--- src/rtl/core_id_reg_wr_arbiter.sv ---
// ID-stage register-file write arbiter: LSU priority with EX anti-starvation.
// Optional post-reset x1..x31 clear enabled by REG_INIT_CLEAR_EN.
module core_id_reg_wr_arbiter #(
  parameter int DATA_W     = 32,
  parameter int ADDR_W     = 5,
  parameter int STARVE_MAX = 3
) (
  input  logic              clk,
  input  logic              rst_n,
  input  logic              ex_valid,
  output logic              ex_ready,
  input  logic [ADDR_W-1:0] ex_addr,
  input  logic [DATA_W-1:0] ex_data,
  input  logic              lsu_valid,
  output logic              lsu_ready,
  input  logic [ADDR_W-1:0] lsu_addr,
  input  logic [DATA_W-1:0] lsu_data,
  output logic [ADDR_W-1:0] rf_write_addr,
  output logic [DATA_W-1:0] rf_write_data,
  output logic              rf_write_en,
  output logic              init_busy
);

  localparam int CW = $clog2(STARVE_MAX + 1);

  logic [CW-1:0]     starve_q, starve_d;
  logic              wr_en_q, wr_en_d;
  logic [ADDR_W-1:0] wr_addr_q, wr_addr_d;
  logic [DATA_W-1:0] wr_data_q, wr_data_d;
  logic              in_init;
  logic              ex_force;

`ifdef REG_INIT_CLEAR_EN
  typedef enum logic {
    S_INIT,
    S_RUN
  } state_e;

  state_e            state_q, state_d;
  logic [ADDR_W-1:0] init_addr_q, init_addr_d;

  assign in_init = (state_q == S_INIT);

  always_comb begin
    state_d     = state_q;
    init_addr_d = init_addr_q;
    if (in_init) begin
      init_addr_d = init_addr_q + ADDR_W'(1);
      if (init_addr_q == ADDR_W'(31)) begin
        state_d = S_RUN;
      end
    end
  end

  always_ff @(posedge clk or negedge rst_n) begin
    if (!rst_n) begin
      state_q     <= S_INIT;
      init_addr_q <= ADDR_W'(1);
    end else begin
      state_q     <= state_d;
      init_addr_q <= init_addr_d;
    end
  end
`else
  assign in_init = 1'b0;
`endif

  assign init_busy = in_init;

  // Grant: LSU wins unless EX has been refused STARVE_MAX cycles in a row.
  always_comb begin
    ex_force  = (starve_q == CW'(STARVE_MAX));
    lsu_ready = 1'b0;
    ex_ready  = 1'b0;
    if (!in_init) begin
      lsu_ready = lsu_valid && !(ex_valid && ex_force);
      ex_ready  = ex_valid && !lsu_ready;
    end
  end

  always_comb begin
    starve_d = starve_q;
    if (ex_ready || !ex_valid) begin
      starve_d = '0;
    end else if (!ex_force) begin
      starve_d = starve_q + CW'(1);
    end
  end

  // x0 transfers complete the handshake but leave the port idle.
  always_comb begin
    wr_en_d   = 1'b0;
    wr_addr_d = wr_addr_q;
    wr_data_d = wr_data_q;
`ifdef REG_INIT_CLEAR_EN
    if (in_init) begin
      wr_en_d   = 1'b1;
      wr_addr_d = init_addr_q;
      wr_data_d = '0;
    end else
`endif
    if (lsu_ready) begin
      if (lsu_addr != '0) begin
        wr_en_d   = 1'b1;
        wr_addr_d = lsu_addr;
        wr_data_d = lsu_data;
      end
    end else if (ex_ready) begin
      if (ex_addr != '0) begin
        wr_en_d   = 1'b1;
        wr_addr_d = ex_addr;
        wr_data_d = ex_data;
      end
    end
  end

  always_ff @(posedge clk or negedge rst_n) begin
    if (!rst_n) begin
      starve_q  <= '0;
      wr_en_q   <= 1'b0;
      wr_addr_q <= '0;
      wr_data_q <= '0;
    end else begin
      starve_q  <= starve_d;
      wr_en_q   <= wr_en_d;
      wr_addr_q <= wr_addr_d;
      wr_data_q <= wr_data_d;
    end
  end

  assign rf_write_en   = wr_en_q;
  assign rf_write_addr = wr_addr_q;
  assign rf_write_data = wr_data_q;

endmodule

--- config.mk ---
export PLATFORM = ihp-sg13g2
export DESIGN_NAME = core_id_reg_wr_arbiter
export DESIGN_NICKNAME = d
export VERILOG_FILES = /design/src/rtl/core_id_reg_wr_arbiter.sv
export SDC_FILE = /design/constraint.sdc
export NUM_CORES = 1
export LEC_CHECK = 0
export BUFFER_PORTS_ARGS = -buffer_cell sg13g2_buf_2
export CAP_MARGIN = 10
export CORE_MARGIN = 24
export CORE_UTILIZATION = 43
export CTS_BUF_LIST = sg13g2_buf_2
export DETAILED_ROUTE_END_ITERATION = 16
export GPL_ROUTABILITY_DRIVEN = 0
export PLACE_DENSITY = 0.85
export SLEW_MARGIN = 25
export SYNTH_ARGS = -nofsm -noshare
export SYNTH_HDL_FRONTEND = slang
export SYNTH_SLANG_ARGS = --single-unit
--- constraint.sdc ---
create_clock -name clk -period 1.15 [get_ports clk]
set_input_delay 0.115 -clock clk [delete_from_list [all_inputs] [get_ports clk]]
set_output_delay 0.115 -clock clk [all_outputs]
set_load 0.1 [all_outputs]
# Yosys cells after proc, flatten, opt, wreduce, memory -nomap -nowiden
# Cells that the tools add are included.
# word_totals
word_cells,34
ram_bits,0
in_bits,78
latch_bits,0
mem_bits_ro,0
mem_count,0
ff_bits,40
output_inout_bits,41
# classes
shift,0
n_reduce_logical,12
n_div,0
n_addsub,1
mul,0
n_mux,14
n_lt_le_gt_ge,0
eq_ne,3
n_bitwise,0
# ops
op,n
$mux W32,4
$mux W5,4
$reduce_bool A5 Y1,2
$mux W1,4
$mux W2,2
$ne A2 B1 Y1 const B,2
$reduce_bool A2 Y1,2
$logic_and A1 B1 Y1,3
$logic_not A1 Y1,3
$reduce_and A3 Y1,1
$add A2 B1 Y2 const B,1
$eq A2 B2 Y1 const B,1
$logic_or A1 B1 Y1,1

# Depth between registers and ports, before layout
# Gate-level depths: netlist (run 1).
# depth
depth_word,8
depth_mapped,7
depth_no_buf,4

# Least setup slack after synthesis (run 1)
# Ideal clock, no wire load.
# synth_path
path_kind,reg2reg
startpoint,register starve_q[0]
endpoint,"register wr_addr_q[0], in the netlist rf_write_addr[0]"
required_time_ns,1.026
setup_slack_ns,-0.505
path_stages_with_launch,7
t_arrival_ns,1.532
path_buffers,2
cell_sequence,dfrbpq_1 -> nand3_1 -> a21oi_1 -> a22oi_1 -> buf_4 -> buf_8 -> mux2_1
# synth_via
elab_chain_cells,8
# synth_rtl
element,line_no,text
from (decl),26,"logic [CW-1:0] starve_q, starve_d;"
from (signal assigned),124,starve_q <= starve_d;
$eq A2 B2 Y1,72,ex_force = (starve_q == CW'(STARVE_MAX));
$logic_and A1 B1 Y1,76,lsu_ready = lsu_valid && !(ex_valid && ex_force);
$logic_not A1 Y1,76,
$logic_and A1 B1 Y1,76,
$logic_not A1 Y1,77,ex_ready = ex_valid && !lsu_ready;
$logic_and A1 B1 Y1,77,
named net ex_ready,11,"output logic ex_ready,"
$reduce_bool A2 Y1 (no line),--,
$reduce_and A3 Y1 (no line),--,
to (signal assigned),126,wr_addr_q <= wr_addr_d;
to (decl),28,"logic [ADDR_W-1:0] wr_addr_q, wr_addr_d;"
# The timed path passes the listed nets, and every way through them passes these cells.
# A chain may end at the register's enable or synchronous reset.

# Worst setup path after layout (run 1)
# layout_path
startpoint,register starve_q[0]
endpoint,"register wr_data_q[5], in the netlist rf_write_data[5]"
# layout_via
elab_chain_cells,8
# layout_rtl
element,line_no,text
$eq A2 B2 Y1 (*),72,
$logic_and A1 B1 Y1 (*),76,
$logic_not A1 Y1 (*),76,
$logic_and A1 B1 Y1 (*),76,
$logic_not A1 Y1,77,
$logic_and A1 B1 Y1,77,
$reduce_bool A2 Y1 (no line),--,
$reduce_and A3 Y1 (no line),--,
to (signal assigned),127,wr_data_q <= wr_data_d;
to (decl),29,"logic [DATA_W-1:0] wr_data_q, wr_data_d;"
# Mark *: on every way between the ends. The rest lies on a longest branch, timed or not.

==> summary.txt, run 1 <==
fin crit share: 95.3%
hold_ws: 0.0492 ns
layout filler cell count: 379
synthesized instance count: 139
CP max stage delay: 0.21 ns
power per cell area: 770 nW/um2
Logic pwr share: 31.2%
hold depth: 3
max-fanout violation count: 0
gr usage total: 6.19%
setup TNS: 0 ns
reg2reg end: rf_write_data[5]$_DFFE_PN0P_
Longest Clk Path Bufs: 2
hold_buf cts: 0
Synth Cell Area: 3570 um2
Layout area overhead: 41.5%
Clk network pwr share: 14.6%
fin. max-slew vios: 0
Core Area: 7890 um2
Die ar.: 19400 um2
effective utilization at floorplan: 45.3%
vias in the first global route: 1760
DP Area: 4850 um2
setup violators final: 0
Net Sw Power: 1170 uW
ant diodes: 0
I/O pins: 119
Ys Warns: 1
syn_nets: 217
Final WS setup: 0.0535 ns
total power: 3890 uW
depth of the CTS H-tree: 3
Hold Fails Final Rpt: 0
peak fanout along the critical path: 7
Sw Ratio: 30.1%
Post-Route WL: 8670 um
register area share after synthesis: 54.9%
# rows: 23
Post-layout nets: 360
worst-skew pair later-pin latency: 0.25 ns
CP startpoint kind: flip-flop
Crit-path slowest cell: dfrbpq_2
Hold Path End: starve_q[0]$_DFF_PN0_
actual slew at the worst max-slew pin: 0.228 ns
Pre-antenna DRT Iters: 3
share of cells above drive strength 1: 53.3%
register-to-register setup slack: 0.05 ns
CTS Buf Count: 9
Max IR drop VDD: 0.00918 V
Wirelength per Cell: 30.2 um
CP Class: flip-flop to flip-flop
Syn Area/Cell: 25.7 um2
Chip Width: 139 um
R2R Path Start: starve_q[0]$_DFF_PN0_
flops & latches, synth: 40
Distinct cells, synth: 17
CTS tree: built
fmax: 912 MHz
Hold Path Origin: ex_valid
Final Instance Area: 5050 um2
clock tree sinks: 40
TAP cells: 0
IO Port Bufs: 117
status: finished, final reports clean
clk root buf: buf_2
Initial DRC Count: 60
max_slew headroom: 90.9%
Worst Hold Class: input pin to flip-flop
Flop pwr share: 54.2%
Worst setup EP type: flip-flop
worst-path cell chain: nand3_1, and2_1, buf_1, a22oi_1, buf_2, buf_8, mux2_1
Tmin final: 1.10 ns
hpwl dp: 7520 um
Int Power: 2720 uW
most frequent cells in the layout: buf_2 (138), mux2_1 (74), dfrbpq_1 (39), buf_8 (10), buf_1 (7)
arrival time worst endpoint: 1.23 ns
DR vias/cell: 5.07
antenna viol nets, final: 0
FF-to-FF path depth: 7
clk slew on worst S/H paths: 0.06 ns
RSZ-0062 raised after global routing: true
largest net degree at the start of global routing: 9
dpl ws: -0.0114 ns
via count: 1456
Clock Skews: 0.00900 ns
initial antenna violation count: 0
Req. time, crit path: 1.29 ns
max cap viols: 0
Die Y-Extent: 139 um
Leak: 0.223 uW
first-pass GRT wire length: 12700 um
Remaining DRCs: 0
most common cell after layout, fill and taps aside: buf_2
GR Overflow Total: 0
[critical path: cells and delay by family (launching register included)]
family	cells	cell delay, ns
buffers and inverters	3	0.32
DFF	1	0.21
and+or+nand+nor	2	0.19
muxes	1	0.16
AOI/OAI and AO/OA	1	0.12
[worst max path at each step]
stage / from / endpoint
final: starve_q[0]$_DFF_PN0_ / rf_write_data[5]$_DFFE_PN0P_
after detailed placement: lsu_addr[0] / rf_write_data[17]$_DFFE_PN0P_
after global routing: starve_q[0]$_DFF_PN0_ / rf_write_data[18]$_DFFE_PN0P_
after global placement: lsu_addr[0] / rf_write_data[15]$_DFFE_PN0P_
after CTS: starve_q[0]$_DFF_PN0_ / lsu_ready
after floorplan: starve_q[0]$_DFF_PN0_ / rf_write_addr[0]$_DFFE_PN0P_
[Yosys cell counts]
library cell / number / area [um2]
mux2_1: 74 / 1340
dfrbpq_1: 40 / 1960
buf_4: 4 / 58.1
buf_1: 2 / 14.5
buf_2: 2 / 18.1
buf_8: 2 / 47.2
inv_1: 2 / 10.9
nand2b_1: 2 / 18.1
nor2_1: 2 / 14.5
nor4_1: 2 / 21.8
a21oi_1: 1 / 9.07
a22oi_1: 1 / 10.8
and2_1: 1 / 9.07
nand2_1: 1 / 7.26
nand3_1: 1 / 9.07
tielo: 1 / 7.26
xnor2_1: 1 / 14.5
[registers in the layout, indices dropped and copies added (netlist names)]
signal,count
rf_write_data,32
rf_write_addr,5
starve_q,2
rf_write_en,1
[kinds of logic after synthesis]
logic type,after synthesis,synth area share (%)
buf+inv,12,4.16
flops,40,54.9
simple gates,9,2.23
other cells,1,0.203
mux,74,37.6
compound gates,2,0.558
xor+xnor,1,0.406
[layer usage]
| layer | vias to the layer above | routed length [um] | global-route usage [%] |
|---|---|---|---|
| Metal4 | 0 | 4 | 0 |
| Metal5 | - | 0 | 0 |
| Metal2 | 639 | 4890 | 15.8 |
| Metal1 | 815 | - | - |
| Metal3 | 2 | 3770 | 9.68 |
[metrics by stage]
step,std cells,utilization (%)
final,287,64.1
after global routing,287,64.1
after detailed placement,267,61.4
after global placement,267,61.4
after floorplan,139,-
after CTS,286,63.6
[power by group through the flow]
stage,Clock (uW),Combinational [uW],Sequential (uW)
4_1_cts,595,1220,2110
6_report,569,1210,2110
5_1_grt,658,1260,2120
3_3_place_gp,0,1200,2140
3_5_place_dp,0,1210,2140
2_1_floorplan,0,270,2740
[area by class of cell]
type / instances / area (um2) / area share (%)
sequential: 40 / 1960 / 38.8
timing repair buffer: 142 / 1470 / 29.0
multi-input combinational: 86 / 1460 / 28.9
clock buffer: 16 / 145 / 2.87
inverter: 2 / 10.9 / 0.215
tie: 1 / 7.26 / 0.144
[timing repair]
action / in CTS / in global routing
setup buffers: 3 / 1
resized for setup: 1 / 3
endpoints found under the setup margin: 1 / 30
pin swaps: 2 / 0
Note: power is estimated with default switching activity, not from simulation.
==> run 2, diff against run 1 <==
--- a/config.mk
+++ b/config.mk
@@ -8,11 +8,11 @@
 export BUFFER_PORTS_ARGS = -buffer_cell sg13g2_buf_2
 export CAP_MARGIN = 10
 export CORE_MARGIN = 24
-export CORE_UTILIZATION = 43
+export CORE_UTILIZATION = 50
 export CTS_BUF_LIST = sg13g2_buf_2
 export DETAILED_ROUTE_END_ITERATION = 16
-export GPL_ROUTABILITY_DRIVEN = 0
-export PLACE_DENSITY = 0.85
+export PLACE_DENSITY = 0.92
+export RECOVER_POWER = 100
 export SLEW_MARGIN = 25
 export SYNTH_ARGS = -nofsm -noshare
 export SYNTH_HDL_FRONTEND = slang
==> constraint.sdc (replaced) <==
create_clock -name clk -period 1.3 [get_ports clk]
set_input_delay 0.13 -clock clk [delete_from_list [all_inputs] [get_ports clk]]
set_output_delay 0.13 -clock clk [all_outputs]
set_load 0.1 [all_outputs]
==> run 2 against run 1 <==
  * Via count increased by 2.2%
  * Sequential share of layout area increased by 2.8 points
  * Clock skew rose by 0.0015 ns
  * Non-clock buffer count is 4 lower
  * Utilization is 6.1 points higher
  * First-iteration DRC count fell by 30%
  * Die area down 9.3%
  * Clock-buffer cell count fell by 7
  * Power down 17%
  * Final area shrank 6.9%
  * Critical path type is now flip-flop to output port
  * Largest power group unchanged
==> summary.txt, run 2 (same netlist as run 1, synthesis figures left out) <==
CP Class: flip-flop to output port
Net Sw Power: 1010 uW
actual slew at the worst max-slew pin: 0.444 ns
max_slew headroom: 82.3%
Layout area overhead: 31.8%
Remaining DRCs: 0
most common cell after layout, fill and taps aside: buf_2
CP startpoint kind: flip-flop
Flop pwr share: 57.5%
Leak: 0.161 uW
fin. max-slew vios: 0
hold_ws: 0.0708 ns
clk slew on worst S/H paths: 0.05 ns
Max IR drop VDD: 0.00602 V
hpwl dp: 7410 um
setup violators final: 0
Longest Clk Path Bufs: 2
status: finished, final reports clean
fin crit share: 91.7%
vias in the first global route: 1734
# rows: 21
depth of the CTS H-tree: 3
Clk network pwr share: 11.8%
power per cell area: 690 nW/um2
antenna viol nets, final: 0
layout filler cell count: 300
Hold Fails Final Rpt: 0
CTS Buf Count: 9
CP max stage delay: 0.22 ns
CP bufs+invs: 3
clock tree sinks: 40
worst-path cell chain: nand3_1, and2_1, buf_2, buf_4, buf_8
Worst setup EP type: output port
Largest register FFs: 32
Die Y-Extent: 133 um
Final WS setup: 0.108 ns
clk root buf: buf_2
via count: 1488
gr usage total: 6.58%
worst-skew pair later-pin latency: 0.25 ns
Initial DRC Count: 42
Logic pwr share: 30.8%
Post-layout nets: 356
largest net degree at the start of global routing: 9
Core Area: 6710 um2
Req. time, crit path: 1.17 ns
GR Overflow Total: 0
footprint of the multi-input gates: 1460 um2
CTS tree: built
Tmin final: 1.19 ns
DR vias/cell: 5.39
Wirelength per Cell: 30.9 um
CP top delay family: buffers and inverters
fmax: 839 MHz
TAP cells: 0
IO Port Bufs: 117
most frequent cells in the layout: buf_2 (88), mux2_1 (74), buf_1 (55), dfrbpq_1 (40)
arrival time worst endpoint: 1.06 ns
RSZ-0062 raised after global routing: false
Worst Hold Class: input pin to flip-flop
Crit-path slowest cell: dfrbpq_1
max cap viols: 0
I/O pins: 119
dpl ws: 0.0640 ns
Pre-antenna DRT Iters: 4
Die ar.: 17600 um2
max-fanout violation count: 0
Int Power: 2230 uW
Chip Width: 133 um
Register Area: 1960 um2
peak fanout along the critical path: 8
Clock Skews: 0.0105 ns
Sw Ratio: 31.2%
ant diodes: 0
Placer Congestion: 0.611
first-pass GRT wire length: 12400 um
share of cells above drive strength 1: 33.3%
Post-Route WL: 8520 um
initial antenna violation count: 0
effective utilization at floorplan: 53.3%
[run 2: path summary, 6_finish.rpt]
check                           cells past startpoint  slack (ns)                            end                   from
worst max-delay path                                5        0.11                      lsu_ready  starve_q[0]$_DFF_PN0_
worst min-delay path                                3        0.07          starve_q[0]$_DFF_PN0_               ex_valid
worst max register to register                      5        0.12   rf_write_data[4]$_DFFE_PN0P_  starve_q[0]$_DFF_PN0_
worst min register to register                      1        0.29          starve_q[0]$_DFF_PN0_  starve_q[0]$_DFF_PN0_
max in group asynchronous                           2        0.83   rf_write_data[8]$_DFFE_PN0P_                  rst_n
min in group asynchronous                           2        0.30  rf_write_data[23]$_DFFE_PN0P_                  rst_n
[run 2: tightest hold or removal path: cells and delay by family]
| family | cells | cell delay [ns] |
|---|---|---|
| buffers and inverters | 1 | 0.07 |
| AND/OR/NAND/NOR | 2 | 0.08 |
[run 2: timing repair]
item | in CTS | in global routing
setup buffers | 0 | 1
setup endpoints to repair | 1 | 11
hold endpoints to repair | 0 | 0
pin swaps | 0 | 2
gates resized for setup | 3 | 2
hold buffers | 0 | 0
[run 2: per-layer routing]
metal	vias to the layer above	wire length (um)	track usage (%)
Metal1	800	-	-
Metal2	676	4080	14.3
Metal3	12	4420	12.2
Metal4	0	19	0
Metal5	-	0	0
[run 2: layout make-up]
type / count / area share (%)
clock buffer: 9 / 1.73
inverter: 2 / 0.231
multi-input combinational: 86 / 30.9
sequential: 40 / 41.6
tie: 1 / 0.154
timing repair buffer: 138 / 25.3
[run 2: metrics by stage]
step	cell area [um2]	setup TNS, ns	power (uW)	util [%]	instances
2_1_floorplan	3580	-0.202	2660	-	139
3_3_place_gp	4670	0	2920	69.7	266
3_5_place_dp	4670	0	2930	69.7	266
4_1_cts	4780	0	3300	71.2	275
5_1_grt	4710	0	3350	70.2	276
6_report	4710	0	3250	70.2	276
[run 2: power by group through the flow]
stage                     Clock, uW  Combinational [uW]  Sequential [uW]
final                           382                1000             1870
after global placement            0                1030             1890
after floorplan                   0                 238             2430
after CTS                       389                1040             1870
after global routing            432                1040             1880
after detailed placement          0                1040             1890
==> run 3, diff against run 2 <==
--- a/config.mk
+++ b/config.mk
@@ -11,7 +11,7 @@
 export CORE_UTILIZATION = 50
 export CTS_BUF_LIST = sg13g2_buf_2
 export DETAILED_ROUTE_END_ITERATION = 16
-export PLACE_DENSITY = 0.92
+export PLACE_DENSITY = 0.9
 export RECOVER_POWER = 100
 export SLEW_MARGIN = 25
 export SYNTH_ARGS = -nofsm -noshare
==> constraint.sdc (replaced) <==
create_clock -name clk -period 1.3 [get_ports clk]
set_input_delay 0.13 -clock clk [delete_from_list [all_inputs] [get_ports clk]]
set_output_delay 0.13 -clock clk [all_outputs]
set_load 0.05 [all_outputs]
==> run 3 against run 2 <==
  * Clock-buffer cell count is the same
  * Sequential share of layout area shrank 0.79 points
  * Sequential power is essentially flat
  * Final cell count grew 1.1%
  * Clock power shrank 3%
  * Largest power group unchanged
  * Highest routed layer is now Metal5
==> summary.txt, run 3 (same netlist as run 1, synthesis figures left out) <==
effective utilization at floorplan: 53.3%
Final WS setup: 0.105 ns
Layout area overhead: 34.3%
worst-path cell chain: nand3_1, and2_1, buf_8, buf_8, buf_4, buf_8
TAP cells: 0
hpwl dp: 7620 um
CTS Buf Count: 9
status: finished, final reports clean
Remaining DRCs: 0
setup TNS: 0 ns
Tmin final: 1.20 ns
fmax: 837 MHz
most common cell after layout, fill and taps aside: buf_2
via count: 1481
DR vias/cell: 5.31
Crit-path slowest cell: dfrbpq_1
register-to-register setup slack: 0.12 ns
most frequent cells in the layout: buf_2 (87), mux2_1 (74), buf_1 (55), dfrbpq_1 (40), buf_8 (6)
power per cell area: 618 nW/um2
IO Port Bufs: 117
ant diodes: 0
Wirelength per Cell: 31.2 um
Req. time, crit path: 1.17 ns
Hold Fails Final Rpt: 0
fin. max-slew vios: 0
Core Area: 6710 um2
peak fanout along the critical path: 8
antenna viol nets, final: 0
Die ar.: 17600 um2
worst-skew pair later-pin latency: 0.24 ns
CP top delay family: buffers and inverters
Die Y-Extent: 133 um
I/O pins: 119
Pre-antenna DRT Iters: 4
layout filler cell count: 305
first-pass GRT wire length: 12400 um
largest net degree at the start of global routing: 9
Largest register FFs: 32
# rows: 21
setup violators final: 0
Leak: 0.156 uW
fin crit share: 91.9%
CTS tree: built
actual slew at the worst max-slew pin: 0.244 ns
CP max stage delay: 0.22 ns
CP bufs+invs: 4
vias in the first global route: 1723
GR Overflow Total: 0
arrival time worst endpoint: 1.07 ns
clock tree sinks: 40
Post-layout nets: 359
RSZ-0062 raised after global routing: false
Final Instance Area: 4800 um2
max-fanout violation count: 0
Post-Route WL: 8690 um
clk root buf: buf_2
Chip Width: 133 um
DP Area: 4770 um2
dpl ws: 0.128 ns
CP startpoint kind: flip-flop
max_slew headroom: 90.3%
Worst setup EP type: output port
Placer Congestion: 0.615
Longest Clk Path Bufs: 2
Max IR drop VDD: 0.00728 V
most used cell along the critical path: buf_8
Clock Skews: 0.00251 ns
gr usage total: 6.68%
Initial DRC Count: 70
clk slew on worst S/H paths: 0.05 ns
Worst Hold Class: input pin to flip-flop
CP Class: flip-flop to output port
share of cells above drive strength 1: 34.4%
final core occ: 71.6%
max cap viols: 0
initial antenna violation count: 0
hold_ws: 0.0575 ns
depth of the CTS H-tree: 3
==> run 3: routing by layer <==
metal	global-route usage [%]	wire, um	vias to the layer above	share of wire [%]
Metal1	-	-	811	-
Metal2	15.4	4450	659	51
Metal3	11.7	4210	9	48
Metal4	0	35	2	0.40
Metal5	0	3	-	0.035
==> run 3: what timing repair did <==
item,CTS,global route
gates resized for setup,2,2
cloned,0,0
pin swaps,0,1
hold buffers,0,0
endpoints found under the setup margin,1,1
setup buffers,0,1
==> run 3: worst min-delay path, stage by stage <==
cell	delay, ns
buf_2	0.07
nand2_1	0.04
nor2_1	0.03
==> run 3: final timing paths <==
path	from	to	cells after the start
max reg2reg	starve_q[0]$_DFF_PN0_	rf_write_addr[3]$_DFFE_PN0P_	6
min in group asynchronous	rst_n	rf_write_addr[3]$_DFFE_PN0P_	1
max	starve_q[0]$_DFF_PN0_	lsu_ready	6
min	ex_valid	starve_q[0]$_DFF_PN0_	3
min reg2reg	starve_q[0]$_DFF_PN0_	starve_q[0]$_DFF_PN0_	1
max in group asynchronous	rst_n	rf_write_addr[4]$_DFFE_PN0P_	2
==> run 3: per-stage QoR <==
stage / std cells / power [uW]
finish: 279 / 2970
global route: 279 / 3070
CTS: 278 / 3020
detailed placement: 269 / 2660
global placement: 269 / 2650
floorplan: 139 / 2370
==> run 3: layout make-up <==
type,count,area [um2],area share [%]
clock buffers,9,81.6,1.70
inverters,2,10.9,0.227
multi-input cells,86,1460,30.5
flip-flops and latches,40,1960,40.8
tie cells,1,7.26,0.151
repair buffers,141,1280,26.6
==> run 3: power by group <==
part / internal, uW / switching, uW / total (uW)
clock: 136 / 236 / 372
sequential: 1820 / 47.9 / 1870
combinational: 293 / 435 / 728
